===== src/rtl/wb_cfg_loader.sv =====
// Boot-time configuration sequencer for a Wishbone register bank.
// Writes a fixed address/data table into the bank after reset and on request.
// Outside a load sequence it passes the host master straight through.
module wb_cfg_loader #(
    parameter int unsigned                  N_ENTRIES = 2,
    parameter int unsigned                  ADDR_W    = 3,
    parameter logic [N_ENTRIES*ADDR_W-1:0]  INIT_ADDR = {3'd4, 3'd0},
    parameter logic [N_ENTRIES*32-1:0]      INIT_DATA = {32'h0000_0123, 32'h0},
    parameter int unsigned                  TIMEOUT   = 15,
    parameter int unsigned                  MAX_RETRY = 3
) (
    input  logic              clk_i,
    input  logic              rst_n_i,
    input  logic              start_i,
    // host side
    input  logic              h_cyc_i,
    input  logic              h_stb_i,
    input  logic              h_we_i,
    input  logic [ADDR_W-1:0] h_adr_i,
    input  logic [3:0]        h_sel_i,
    input  logic [31:0]       h_dat_i,
    output logic              h_ack_o,
    output logic              h_err_o,
    output logic              h_rty_o,
    output logic              h_stall_o,
    output logic [31:0]       h_dat_o,
    // bank side
    output logic              m_cyc_o,
    output logic              m_stb_o,
    output logic              m_we_o,
    output logic [ADDR_W-1:0] m_adr_o,
    output logic [3:0]        m_sel_o,
    output logic [31:0]       m_dat_o,
    input  logic              m_ack_i,
    input  logic              m_err_i,
    input  logic              m_rty_i,
    input  logic              m_stall_i,
    input  logic [31:0]       m_dat_i,
    // status
    output logic              busy_o,
    output logic              done_o,
    output logic              fail_o,
    output logic [7:0]        err_cnt_o
);

    localparam int unsigned IDX_W = (N_ENTRIES > 1) ? $clog2(N_ENTRIES) : 1;
    localparam int unsigned CNT_W = 8;
    localparam int unsigned DAT_W = 32;

    localparam logic [IDX_W-1:0] LAST_IDX  = IDX_W'(N_ENTRIES - 1);
    localparam logic [CNT_W-1:0] TMO_LAST  = CNT_W'(TIMEOUT - 1);
    localparam logic [CNT_W-1:0] RETRY_MAX = CNT_W'(MAX_RETRY);
    localparam logic [CNT_W-1:0] CNT_SAT   = {CNT_W{1'b1}};

    typedef enum logic [1:0] {
        BOOT = 2'd0,
        LOAD = 2'd1,
        GAP  = 2'd2,
        HOST = 2'd3
    } state_t;

    state_t             state;
    state_t             state_nxt;
    logic [IDX_W-1:0]   idx;
    logic [CNT_W-1:0]   retry_cnt;
    logic [CNT_W-1:0]   tmo_cnt;
    logic               adv_q;
    logic               start_pend;

    logic               tmo_hit;
    logic               can_retry;
    logic               ev_ok;
    logic               ev_retry;
    logic               ev_fail;
    logic               ev_any;

    logic [ADDR_W-1:0]  tbl_adr [N_ENTRIES];
    logic [DAT_W-1:0]   tbl_dat [N_ENTRIES];

    // Unpack the flat parameter tables into indexable arrays.
    for (genvar k = 0; k < N_ENTRIES; k++) begin : g_tbl
        assign tbl_adr[k] = INIT_ADDR[k*ADDR_W +: ADDR_W];
        assign tbl_dat[k] = INIT_DATA[k*DAT_W +: DAT_W];
    end

    // Classify the bank response for the current attempt (err > rty > ack > timeout).
    always_comb begin
        tmo_hit   = (tmo_cnt == TMO_LAST);
        can_retry = (retry_cnt < RETRY_MAX);
        ev_retry  = m_rty_i & ~m_err_i & can_retry;
        ev_ok     = m_ack_i & ~m_err_i & ~m_rty_i;
        ev_fail   = m_err_i | (m_rty_i & ~can_retry) | (~m_ack_i & ~m_rty_i & tmo_hit);
        ev_any    = ev_ok | ev_retry | ev_fail;
    end

    // State register.
    always_ff @(posedge clk_i or negedge rst_n_i) begin
        if (!rst_n_i) begin
            state <= BOOT;
        end else begin
            state <= state_nxt;
        end
    end

    // Next-state logic.
    always_comb begin
        state_nxt = state;
        case (state)
            BOOT: state_nxt = LOAD;
            LOAD: if (ev_any) state_nxt = GAP;
            GAP: begin
                if (adv_q && (idx == LAST_IDX)) state_nxt = HOST;
                else                            state_nxt = LOAD;
            end
            HOST: if ((start_i | start_pend) & ~h_cyc_i) state_nxt = BOOT;
            default: state_nxt = BOOT;
        endcase
    end

    // Bus outputs: table write in LOAD, host pass-through in HOST, idle otherwise.
    always_comb begin
        m_cyc_o   = 1'b0;
        m_stb_o   = 1'b0;
        m_we_o    = 1'b0;
        m_adr_o   = '0;
        m_sel_o   = 4'h0;
        m_dat_o   = '0;
        h_ack_o   = 1'b0;
        h_err_o   = 1'b0;
        h_rty_o   = 1'b0;
        h_stall_o = h_cyc_i & h_stb_i;
        h_dat_o   = m_dat_i;
        case (state)
            LOAD: begin
                m_cyc_o = 1'b1;
                m_stb_o = 1'b1;
                m_we_o  = 1'b1;
                m_sel_o = 4'hF;
                m_adr_o = tbl_adr[idx];
                m_dat_o = tbl_dat[idx];
            end
            HOST: begin
                m_cyc_o   = h_cyc_i;
                m_stb_o   = h_stb_i;
                m_we_o    = h_we_i;
                m_adr_o   = h_adr_i;
                m_sel_o   = h_sel_i;
                m_dat_o   = h_dat_i;
                h_ack_o   = m_ack_i;
                h_err_o   = m_err_i;
                h_rty_o   = m_rty_i;
                h_stall_o = m_stall_i;
            end
            default: ;
        endcase
    end

    // Sequencer datapath: entry index, retry/timeout counters, status flags.
    always_ff @(posedge clk_i or negedge rst_n_i) begin
        if (!rst_n_i) begin
            idx        <= '0;
            retry_cnt  <= '0;
            tmo_cnt    <= '0;
            adv_q      <= 1'b0;
            start_pend <= 1'b0;
            busy_o     <= 1'b0;
            done_o     <= 1'b0;
            fail_o     <= 1'b0;
            err_cnt_o  <= '0;
        end else begin
            case (state)
                BOOT: begin
                    idx        <= '0;
                    retry_cnt  <= '0;
                    tmo_cnt    <= '0;
                    adv_q      <= 1'b0;
                    start_pend <= 1'b0;
                    busy_o     <= 1'b1;
                    done_o     <= 1'b0;
                    fail_o     <= 1'b0;
                    err_cnt_o  <= '0;
                end
                LOAD: begin
                    if (ev_any) begin
                        adv_q <= ~ev_retry;
                    end else begin
                        tmo_cnt <= tmo_cnt + CNT_W'(1);
                    end
                    if (ev_retry) begin
                        retry_cnt <= retry_cnt + CNT_W'(1);
                    end
                    if (ev_fail) begin
                        fail_o <= 1'b1;
                        if (err_cnt_o != CNT_SAT) err_cnt_o <= err_cnt_o + CNT_W'(1);
                    end
                end
                GAP: begin
                    tmo_cnt <= '0;
                    if (adv_q) begin
                        retry_cnt <= '0;
                        if (idx == LAST_IDX) begin
                            busy_o <= 1'b0;
                            done_o <= 1'b1;
                        end else begin
                            idx <= idx + IDX_W'(1);
                        end
                    end
                end
                HOST: begin
                    // Hold a start that arrives mid host cycle until the cycle closes.
                    if (state_nxt == BOOT)          start_pend <= 1'b0;
                    else if (start_i && h_cyc_i)    start_pend <= 1'b1;
                end
                default: ;
            endcase
        end
    end

endmodule


===== config.mk =====
export PLATFORM = ihp-sg13g2
export DESIGN_NAME = wb_cfg_loader
export DESIGN_NICKNAME = d
export VERILOG_FILES = /design/src/rtl/wb_cfg_loader.sv
export SDC_FILE = /design/constraint.sdc
export NUM_CORES = 1
export LEC_CHECK = 0
export ABC_AREA = 1
export ABC_CLOCK_PERIOD_IN_PS = 1040
export BUFFER_PORTS_ARGS = -buffer_cell sg13g2_buf_2
export CORE_ASPECT_RATIO = 1.25
export CORE_MARGIN = 22
export CORE_UTILIZATION = 39
export DETAILED_ROUTE_END_ITERATION = 12
export HOLD_SLACK_MARGIN = 0.06
export PLACE_DENSITY = 0.78
export SLEW_MARGIN = 20
export SYNTH_ARGS = -nofsm -noshare
export SYNTH_HDL_FRONTEND = slang
export SYNTH_SLANG_ARGS = --single-unit

===== constraint.sdc =====
create_clock -name clk_i -period 1.04 [get_ports clk_i]
set_input_delay 0.104 -clock clk_i [delete_from_list [all_inputs] [get_ports clk_i]]
set_output_delay 0.104 -clock clk_i [all_outputs]
set_load 0.01 [all_outputs]

==> impl_metrics.json, run 1 <==
{
  "outcome": "finished, violations left",
  "violations": "setup timing",
  "worst_pin_slew_ns": 0.234,
  "postLayoutCoreUtil_pct": 57.2,
  "portBuffers": 105,
  "via_per_inst": 5.26,
  "min_from": "start_i",
  "switching_power_w": 0.00173,
  "regToRegStartpoint": "tmo_cnt[1]",
  "leakage_nw": 282,
  "post-route-period-util_pct": 103,
  "startpoint_type": "flop",
  "clock_power_share_pct": 11.3,
  "rows": 28,
  "drt-pass1-iter-count": 4,
  "avgSynthCellArea_um2": 12.6,
  "min_period_ns": 1.07,
  "grt_pass1_vias": 2164,
  "die_height_um": 154,
  "drt-initial-drc-count": 120,
  "setup_viol": 14,
  "endpoint_kind": "output port",
  "tapCellCount": 0,
  "synthCells": 299,
  "post_synth_num_cell_types": 23,
  "slew_violations": 0,
  "yosysTopAreaCell": "dfrbpq_1",
  "routedWlPerCell_um": 23.2,
  "hold_path_class": "in2reg",
  "syn-num-nets": 380,
  "clkLatencyLatePin_ns": 0.22,
  "area_delta_synth_final_pct": 40.9,
  "synth.area.top_cells": "dfrbpq_1, nor2b_1, nand2_1",
  "combPwrFrac_pct": 48.3,
  "yosysTopAreaCellShare_pct": 41.6,
  "arrival_ns": 0.97,
  "grt-ovfl-total": 0,
  "clk_path_buf_depth": 2,
  "drt-total-wl_mm": 10.1,
  "core-area_um2": 9300,
  "hold_viol_final": 0,
  "drc_errors": 0,
  "antenna_found_initial": 0,
  "seq_area_frac_synth_pct": 41.6,
  "gr-usage-all-layers_pct": 6.34,
  "powerDensity_nw_per_um2": 980,
  "place_hpwl_mm": 8.25,
  "layout.nets": 517,
  "criticalPathCategory": "reg2out",
  "yosys_warnings": 1,
  "routabilityCongestion": 0.622,
  "seqPwrFrac_pct": 40.4,
  "syn_area_um2": 3770,
  "critical_path_required_ns": 0.94,
  "multiInputGateArea_um2": 1840,
  "drive_above_1_share_pct": 44.2,
  "root_buffer": "buf_4",
  "fmax_ghz": 0.931,
  "cts_htree_levels": 3,
  "initial_utilization_pct": 40.6,
  "path_clk_slew_ns": 0.03,
  "synth_flop_cell": "dfrbpq_1",
  "vias": 2284,
  "cts_sinks": 32,
  "vdd_drop_max_mv": 20.6,
  "crit_fanout": 8,
  "hold_ws_ns": 0.0960,
  "skew_ns": 0.00418,
  "fanout_violations": 0,
  "max_slew_margin_pct": 90.7,
  "cts_tree": "done",
  "die_w_um": 132,
  "cp-startpoint": "state[0]",
  "drv_cap": 0,
  "grt_max_degree": 9,
  "dieArea_um2": 20300,
  "grt_setup_unrepaired": "true",
  "diodes": 0,
  "io_pins": 170,
  "grt_pass1_wl_mm": 14.3,
  "drtAntennaViolNets": 0,
  "synth-seq-cells": 32,
  "cts_inserted_buffers": 9,
  "fin_ws_ns": -0.0347,
  "p_int_w": 0.00348,
  "regArea_um2": 1590,
  "switching_share_pct": 33.2,
  "fillerInstances": 532
}
## state kept, by name, summed over array words and instances (netlist names)
name	flops
adv_q	1
busy_o	1
done_o	1
err_cnt_o	8
fail_o	1
idx	1
retry_cnt	8
start_pend	1
state	2
tmo_cnt	8
## repair_timing
| action | in CTS | in global routing |
|---|---|---|
| gates cloned | 0 | 0 |
| setup buffers | 3 | 13 |
| gates resized for setup | 19 | 46 |
| endpoints found under the hold margin | 0 | 0 |
| hold buffers | 0 | 0 |
| setup endpoints to repair | 43 | 61 |
| pin swaps | 1 | 10 |
## per-stage QoR
step                      cells  power (W)  setup TNS (ns)  cell area, um2  setup WS [ns]
after floorplan             299    0.00319               0            3770         0.0173
after global placement      409    0.00410               0            4760         0.0368
after detailed placement    410    0.00416          -0.150            4770        -0.0276
after CTS                   422    0.00500          -0.554            5060        -0.0472
final                       434    0.00521          -0.259            5310        -0.0347
after global routing        434    0.00548           -2.42            5310         -0.104
## final timing paths
path	depth (start not counted)	end	slack, ns
max	7	m_dat_o[8]	-0.03
min	3	start_pend	0.1
max reg2reg	10	err_cnt_o[0]	-0.03
min reg2reg	1	retry_cnt[2]	0.28
max in group asynchronous	2	tmo_cnt[6]	0.61
min in group asynchronous	1	retry_cnt[4]	0.13
## area by class of cell
type | instances | share of cell area [%]
multi-input combinational | 196 | 34.7
inverter | 29 | 3.21
clock buffer | 9 | 2.46
sequential | 32 | 29.9
timing repair buffer | 168 | 29.8
## critical path: stages (launching register included)
cell and delay (ns):
dfrbpq_2 0.19, buf_8 0.07, nand2_2 0.06, buf_8 0.10
buf_16 0.07, buf_16 0.07, o21ai_1 0.08, buf_2 0.11
## synth_stat cells (all sizes together) (3+ instances only)
master / number
nand2: 51
buf: 42
nor2b: 42
nor2: 37
dfrbpq: 32
inv: 29
o21ai: 18
nand3: 13
nor3: 11
a21oi: 10
a21o: 6
nand3b: 3
## per-layer routing
metal / wire (um) / part of all wire, % / track usage (%) / up-vias
Metal2: 5740 / 57 / 17.5 / 1038
Metal4: 164 / 1.6 / 0.0460 / 0
Metal3: 4160 / 41 / 8.92 / 43
Metal5: 0 / 0 / 0 / -
Metal1: - / - / - / 1203
## power groups by stage
stage          Sequential, W  Clock, W  Combinational [W]
6_report             0.00210  0.000590            0.00251
2_1_floorplan        0.00209         0            0.00109
4_1_cts              0.00209  0.000597            0.00231
3_5_place_dp         0.00209         0            0.00207
5_1_grt              0.00212  0.000641            0.00272
3_3_place_gp         0.00208         0            0.00202
## layout by cell type (no fill, tap or decap), drive strengths merged
| cell type | instances |
|---|---|
| nand3 | 13 |
| o21ai | 18 |
| nand2b | 1 |
| buf | 177 |
| nor3 | 11 |
| or2 | 1 |
| dfrbpq | 32 |
| a21oi | 10 |
| inv | 29 |
| a21o | 6 |
| nand3b | 3 |
| a221oi | 1 |
| xnor2 | 1 |
| nor2 | 37 |
| nand2 | 51 |
| nor2b | 42 |
| nor4 | 1 |
## cell families after synthesis
family / synth area share (%)
flops: 41.6
xor+xnor: 0.385
compound gates: 9.14
buf+inv: 12.8
simple gates: 36.1
(Power assumes the default switching activity.)
==> inputs of run 2 (changes only) <==
- MAX_ROUTING_LAYER: not set -> Metal4
==> run 2 against run 1 <==
The flow still finishes with violations (setup timing). Global-route usage up 2.5 points. Hold slack improved by 0.00092 ns. Clock skew about the same. Cell count increased by 0.23%. Die area stayed put. Sequential cell count did not move. Total power increased by 1.4%. Fmax about the same. Design area grew 0.99%. Routed wire length rose by 1.3%. Sequential share of layout area down 0.26 points. Clock power down 0.8%. Critical path type unchanged. Critical endpoint unchanged.
==> impl_metrics.json, run 2 (synthesis results as in run 1) <==
{
  "drc_errors": 0,
  "drt-pass1-iter-count": 4,
  "vias": 2278,
  "outcome": "finished, violations left",
  "drv_cap": 0,
  "fmax_ghz": 0.930,
  "cts_sinks": 32,
  "grt-ovfl-total": 0,
  "leakage_nw": 281,
  "cts_inserted_buffers": 9,
  "critical_path_required_ns": 0.94,
  "skew_ns": 0.00402,
  "die_height_um": 154,
  "clk_path_buf_depth": 2,
  "post-route-period-util_pct": 103,
  "diodes": 0,
  "path_clk_slew_ns": 0.03,
  "startpoint_type": "flop",
  "cts_htree_levels": 3,
  "core-area_um2": 9300,
  "clkLatencyLatePin_ns": 0.22,
  "power_w": 0.00528,
  "routabilityCongestion": 0.785,
  "path_depth": 7,
  "drt-initial-drc-count": 116,
  "root_buffer": "buf_4",
  "criticalPathCategory": "reg2out",
  "slew_violations": 0,
  "portBuffers": 105,
  "placed_cells": 410,
  "cts_hold_buf": 0,
  "crit_buf_inv": 5,
  "crit_fanout": 8,
  "final_cell_mix": "buf_2, buf_1, nor2b_1",
  "routedWlPerCell_um": 23.4,
  "holdPathStages": 3,
  "fin_ws_ns": -0.0352,
  "fanout_violations": 0,
  "gr-usage-all-layers_pct": 8.83,
  "setup_tns_ns": -0.257,
  "grt_setup_unrepaired": "true",
  "arrival_ns": 0.97,
  "grt_max_degree": 9,
  "path_delay_family": "buffers and inverters",
  "place_hpwl_mm": 8.25,
  "grt_pass1_wl_mm": 14.3,
  "reg_top3": "err_cnt_o (8), retry_cnt (8), tmo_cnt (8)",
  "die_w_um": 132,
  "critPathMaxStageDelay_ns": 0.19,
  "tapCellCount": 0,
  "rows": 28,
  "endpoint_kind": "output port",
  "fillerInstances": 528,
  "drt-total-wl_mm": 10.2,
  "path_cells": "buf_8 -> nand2_2 -> buf_8 -> buf_16 -> buf_16 -> o21ai_1 -> buf_2",
  "worst_pin_slew_ns": 0.234,
  "hold_ws_ns": 0.0969,
  "violations": "setup timing",
  "r2r_cells": 10,
  "io_pins": 170,
  "antenna_found_initial": 0,
  "cts_tree": "done",
  "hold_path_class": "in2reg",
  "grt_pass1_vias": 2176,
  "fin_cells": 435,
  "hold_viol_final": 0,
  "setup_viol": 14,
  "powerDensity_nw_per_um2": 984,
  "layout.nets": 518,
  "vdd_drop_max_mv": 20.3,
  "max_slew_margin_pct": 90.7,
  "min_period_ns": 1.08,
  "dieArea_um2": 20300,
  "drive_above_1_share_pct": 45.7,
  "via_per_inst": 5.24,
  "area_delta_synth_final_pct": 42.3,
  "layout_commonest_cell": "buf_2",
  "drtAntennaViolNets": 0,
  "crit_path_top_delay_cell": "dfrbpq_2",
  "initial_utilization_pct": 40.6
}
==> run 2: worst paths after layout <==
kind | end | slack, ns | start
max | m_dat_o[8] | -0.04 | state[0]
min reg2reg | retry_cnt[2] | 0.28 | retry_cnt[2]
min | start_pend | 0.1 | start_i
max reg2reg | err_cnt_o[0] | -0.03 | tmo_cnt[1]
min in group asynchronous | retry_cnt[6] | 0.13 | rst_n_i
max in group asynchronous | tmo_cnt[1] | 0.61 | rst_n_i
==> run 2: layout make-up <==
type                    count  area [um2]  area share [%]
inverters                  29         171            3.18
multi-input cells         196        1870            34.8
flip-flops and latches     32        1590            29.6
clock buffers               9         131            2.43
repair buffers            169        1610            30.0
==> run 2: power by group <==
part	total, W	switching [W]	internal, W
registers	0.00211	0.000106	0.00200
clock network	0.000585	0.000269	0.000315
logic	0.00259	0.00138	0.00121
total	0.00528	0.00175	0.00353
==> run 2: worst min-delay path, delay by kind of cell <==
| family | cells | cell delay (ns) |
|---|---|---|
| and+or+nand+nor | 1 | 0.04 |
| buffers and inverters | 1 | 0.06 |
| AOI/OAI and AO/OA | 1 | 0.07 |
==> run 2: through the flow <==
stage | setup WS (ns) | utilization (%) | cell area [um2]
after detailed placement | -0.0276 | 51.3 | 4770
after global placement | 0.0368 | 51.2 | 4760
after floorplan | 0.0173 | - | 3770
after CTS | -0.0472 | 54.4 | 5060
after global routing | -0.109 | 57.7 | 5370
final | -0.0352 | 57.7 | 5370
==> run 2: per-layer routing <==
layer	share of wire, %	wire length, um	global-route usage, %
Metal2	58	5880	17.5
Metal3	41	4140	8.94
Metal4	1.6	168	0.0460
Metal5	0	0	-
==> run 2: timing repair <==
item / CTS / global route
setup buffers: 3 / 14
pin swaps: 1 / 13
endpoints found under the setup margin: 43 / 61
gates resized for setup: 19 / 56
==> inputs of run 3 (changes only) <==
- RECOVER_POWER: not set -> 25
==> run 3 against run 2 <==
Sequential share of layout area is essentially flat. The run still ends with setup timing unresolved. Hold slack is essentially flat. Count of clock-buffer cells in the layout is the same. First-iteration DRC count is the same. Total power is essentially flat. Cell count is the same. Via count grew 0.18%.
==> impl_metrics.json, run 3 (synthesis results as in run 1) <==
{
  "rows": 28,
  "clkLatencyLatePin_ns": 0.22,
  "vias": 2282,
  "violations": "setup timing",
  "fin_ws_ns": -0.0353,
  "initial_utilization_pct": 40.6,
  "gr-usage-all-layers_pct": 8.83,
  "layout_commonest_cell": "buf_2",
  "r2r_slack_ns": -0.03,
  "post-route-period-util_pct": 103,
  "outcome": "finished, violations left",
  "portBuffers": 105,
  "cts_htree_levels": 3,
  "drive_above_1_share_pct": 45.5,
  "grt_setup_unrepaired": "true",
  "dpl_worst_slack_ns": -0.0276,
  "vdd_drop_max_mv": 20.3,
  "diodes": 0,
  "max_slew_margin_pct": 90.6,
  "antenna_found_initial": 0,
  "path_delay_family": "buffers and inverters",
  "root_buffer": "buf_4",
  "cts_inserted_buffers": 9,
  "rr_endpoint": "err_cnt_o[0]",
  "drv_cap": 0,
  "hold_path_class": "in2reg",
  "place_hpwl_mm": 8.25,
  "drtAntennaViolNets": 0,
  "layout.nets": 518,
  "fmax_ghz": 0.930,
  "crit_path_top_delay_cell": "dfrbpq_2",
  "crit_buf_inv": 5,
  "drt-total-wl_mm": 10.2,
  "io_pins": 170,
  "setup_viol": 14,
  "dieArea_um2": 20300,
  "die_height_um": 154,
  "drt-pass1-iter-count": 4,
  "cts_tree": "done",
  "clk_path_buf_depth": 2,
  "cp-startpoint": "state[0]",
  "slew_violations": 0,
  "final_cell_mix": "buf_2, buf_1, nor2b_1",
  "routedWlPerCell_um": 23.4,
  "crit_fanout": 8,
  "setup_tns_ns": -0.256,
  "path_cells": "buf_8 -> nand2_2 -> buf_8 -> buf_16 -> buf_16 -> o21ai_1 -> buf_2",
  "grt_max_degree": 9,
  "die_w_um": 132,
  "fanout_violations": 0,
  "r2r_cells": 10,
  "critical_path_required_ns": 0.94,
  "path_depth": 7,
  "hold_viol_final": 0,
  "criticalPathCategory": "reg2out",
  "core-area_um2": 9300,
  "skew_ns": 0.00419,
  "grt_pass1_wl_mm": 14.3,
  "via_per_inst": 5.25,
  "tapCellCount": 0,
  "hold_ws_ns": 0.0968,
  "regToRegStartpoint": "tmo_cnt[1]",
  "reg_top3": "err_cnt_o (8), retry_cnt (8), tmo_cnt (8)",
  "powerDensity_nw_per_um2": 985,
  "path_clk_slew_ns": 0.03,
  "cts_sinks": 32,
  "drt-initial-drc-count": 116,
  "arrival_ns": 0.97,
  "drc_errors": 0,
  "grt_pass1_vias": 2176,
  "critPathCapture": "m_dat_o[8]",
  "area_delta_synth_final_pct": 42.2,
  "cts_hold_buf": 0,
  "min_period_ns": 1.08,
  "startpoint_type": "flop",
  "worst_pin_slew_ns": 0.234,
  "power_w": 0.00528,
  "leakage_nw": 281,
  "endpoint_kind": "output port",
  "routabilityCongestion": 0.785,
  "critPathMaxStageDelay_ns": 0.19,
  "grt-ovfl-total": 0
}
## run 3: cell types whose count changed in the layout (fill, tap and decap cells not counted)
cell   change
buf_1      +1
buf_2      -1
## run 3: what timing repair did
item | CTS | global route
setup buffers | 3 | 14
resized for setup | 19 | 56
endpoints found under the setup margin | 43 | 61
pin swaps | 1 | 13
## run 3: power by group
group | total, W | switching [W] | internal, W
clock network | 0.000585 | 0.000269 | 0.000315
logic | 0.00259 | 0.00138 | 0.00121
registers | 0.00211 | 0.000106 | 0.00200
## run 3: area by class of cell
cell class	instances	area, um2
Fill cell	529	3930
Multi-Input combinational cell	196	1870
Timing Repair Buffer	169	1610
Sequential cell	32	1590
Inverter	29	171
Clock buffer	9	131
## run 3: worst min path at each step
stage          slack [ns]  startpoint  depth (start not counted)          to
6_report              0.1     start_i                          3  start_pend
5_1_grt              0.09     start_i                          3  start_pend
4_1_cts              0.09     start_i                          3  start_pend
3_5_place_dp         0.21  m_dat_i[0]                          0  h_dat_o[0]
3_3_place_gp         0.21  m_dat_i[0]                          0  h_dat_o[0]
2_1_floorplan        0.20     rst_n_i                          0       adv_q
## run 3: stage by stage
stage	area (um2)	std cells	util [%]
finish	5370	435	57.7
global route	5370	435	57.7
CTS	5060	422	54.4
detailed placement	4770	410	51.3
global placement	4760	409	51.2
floorplan	3770	299	-
## run 3: tightest hold or removal path: cells and delay by family
kind,cells,cell delay (ns)
AO/OA/AOI/OAI,1,0.07
buffers and inverters,1,0.06
AND/OR/NAND/NOR,1,0.04
## run 3: metal layers
metal	part of all wire, %	track usage, %	wire length (um)
Metal4	2.2	0.0460	229
Metal2	57	17.5	5820
Metal3	41	8.94	4140
Metal5	0	-	0
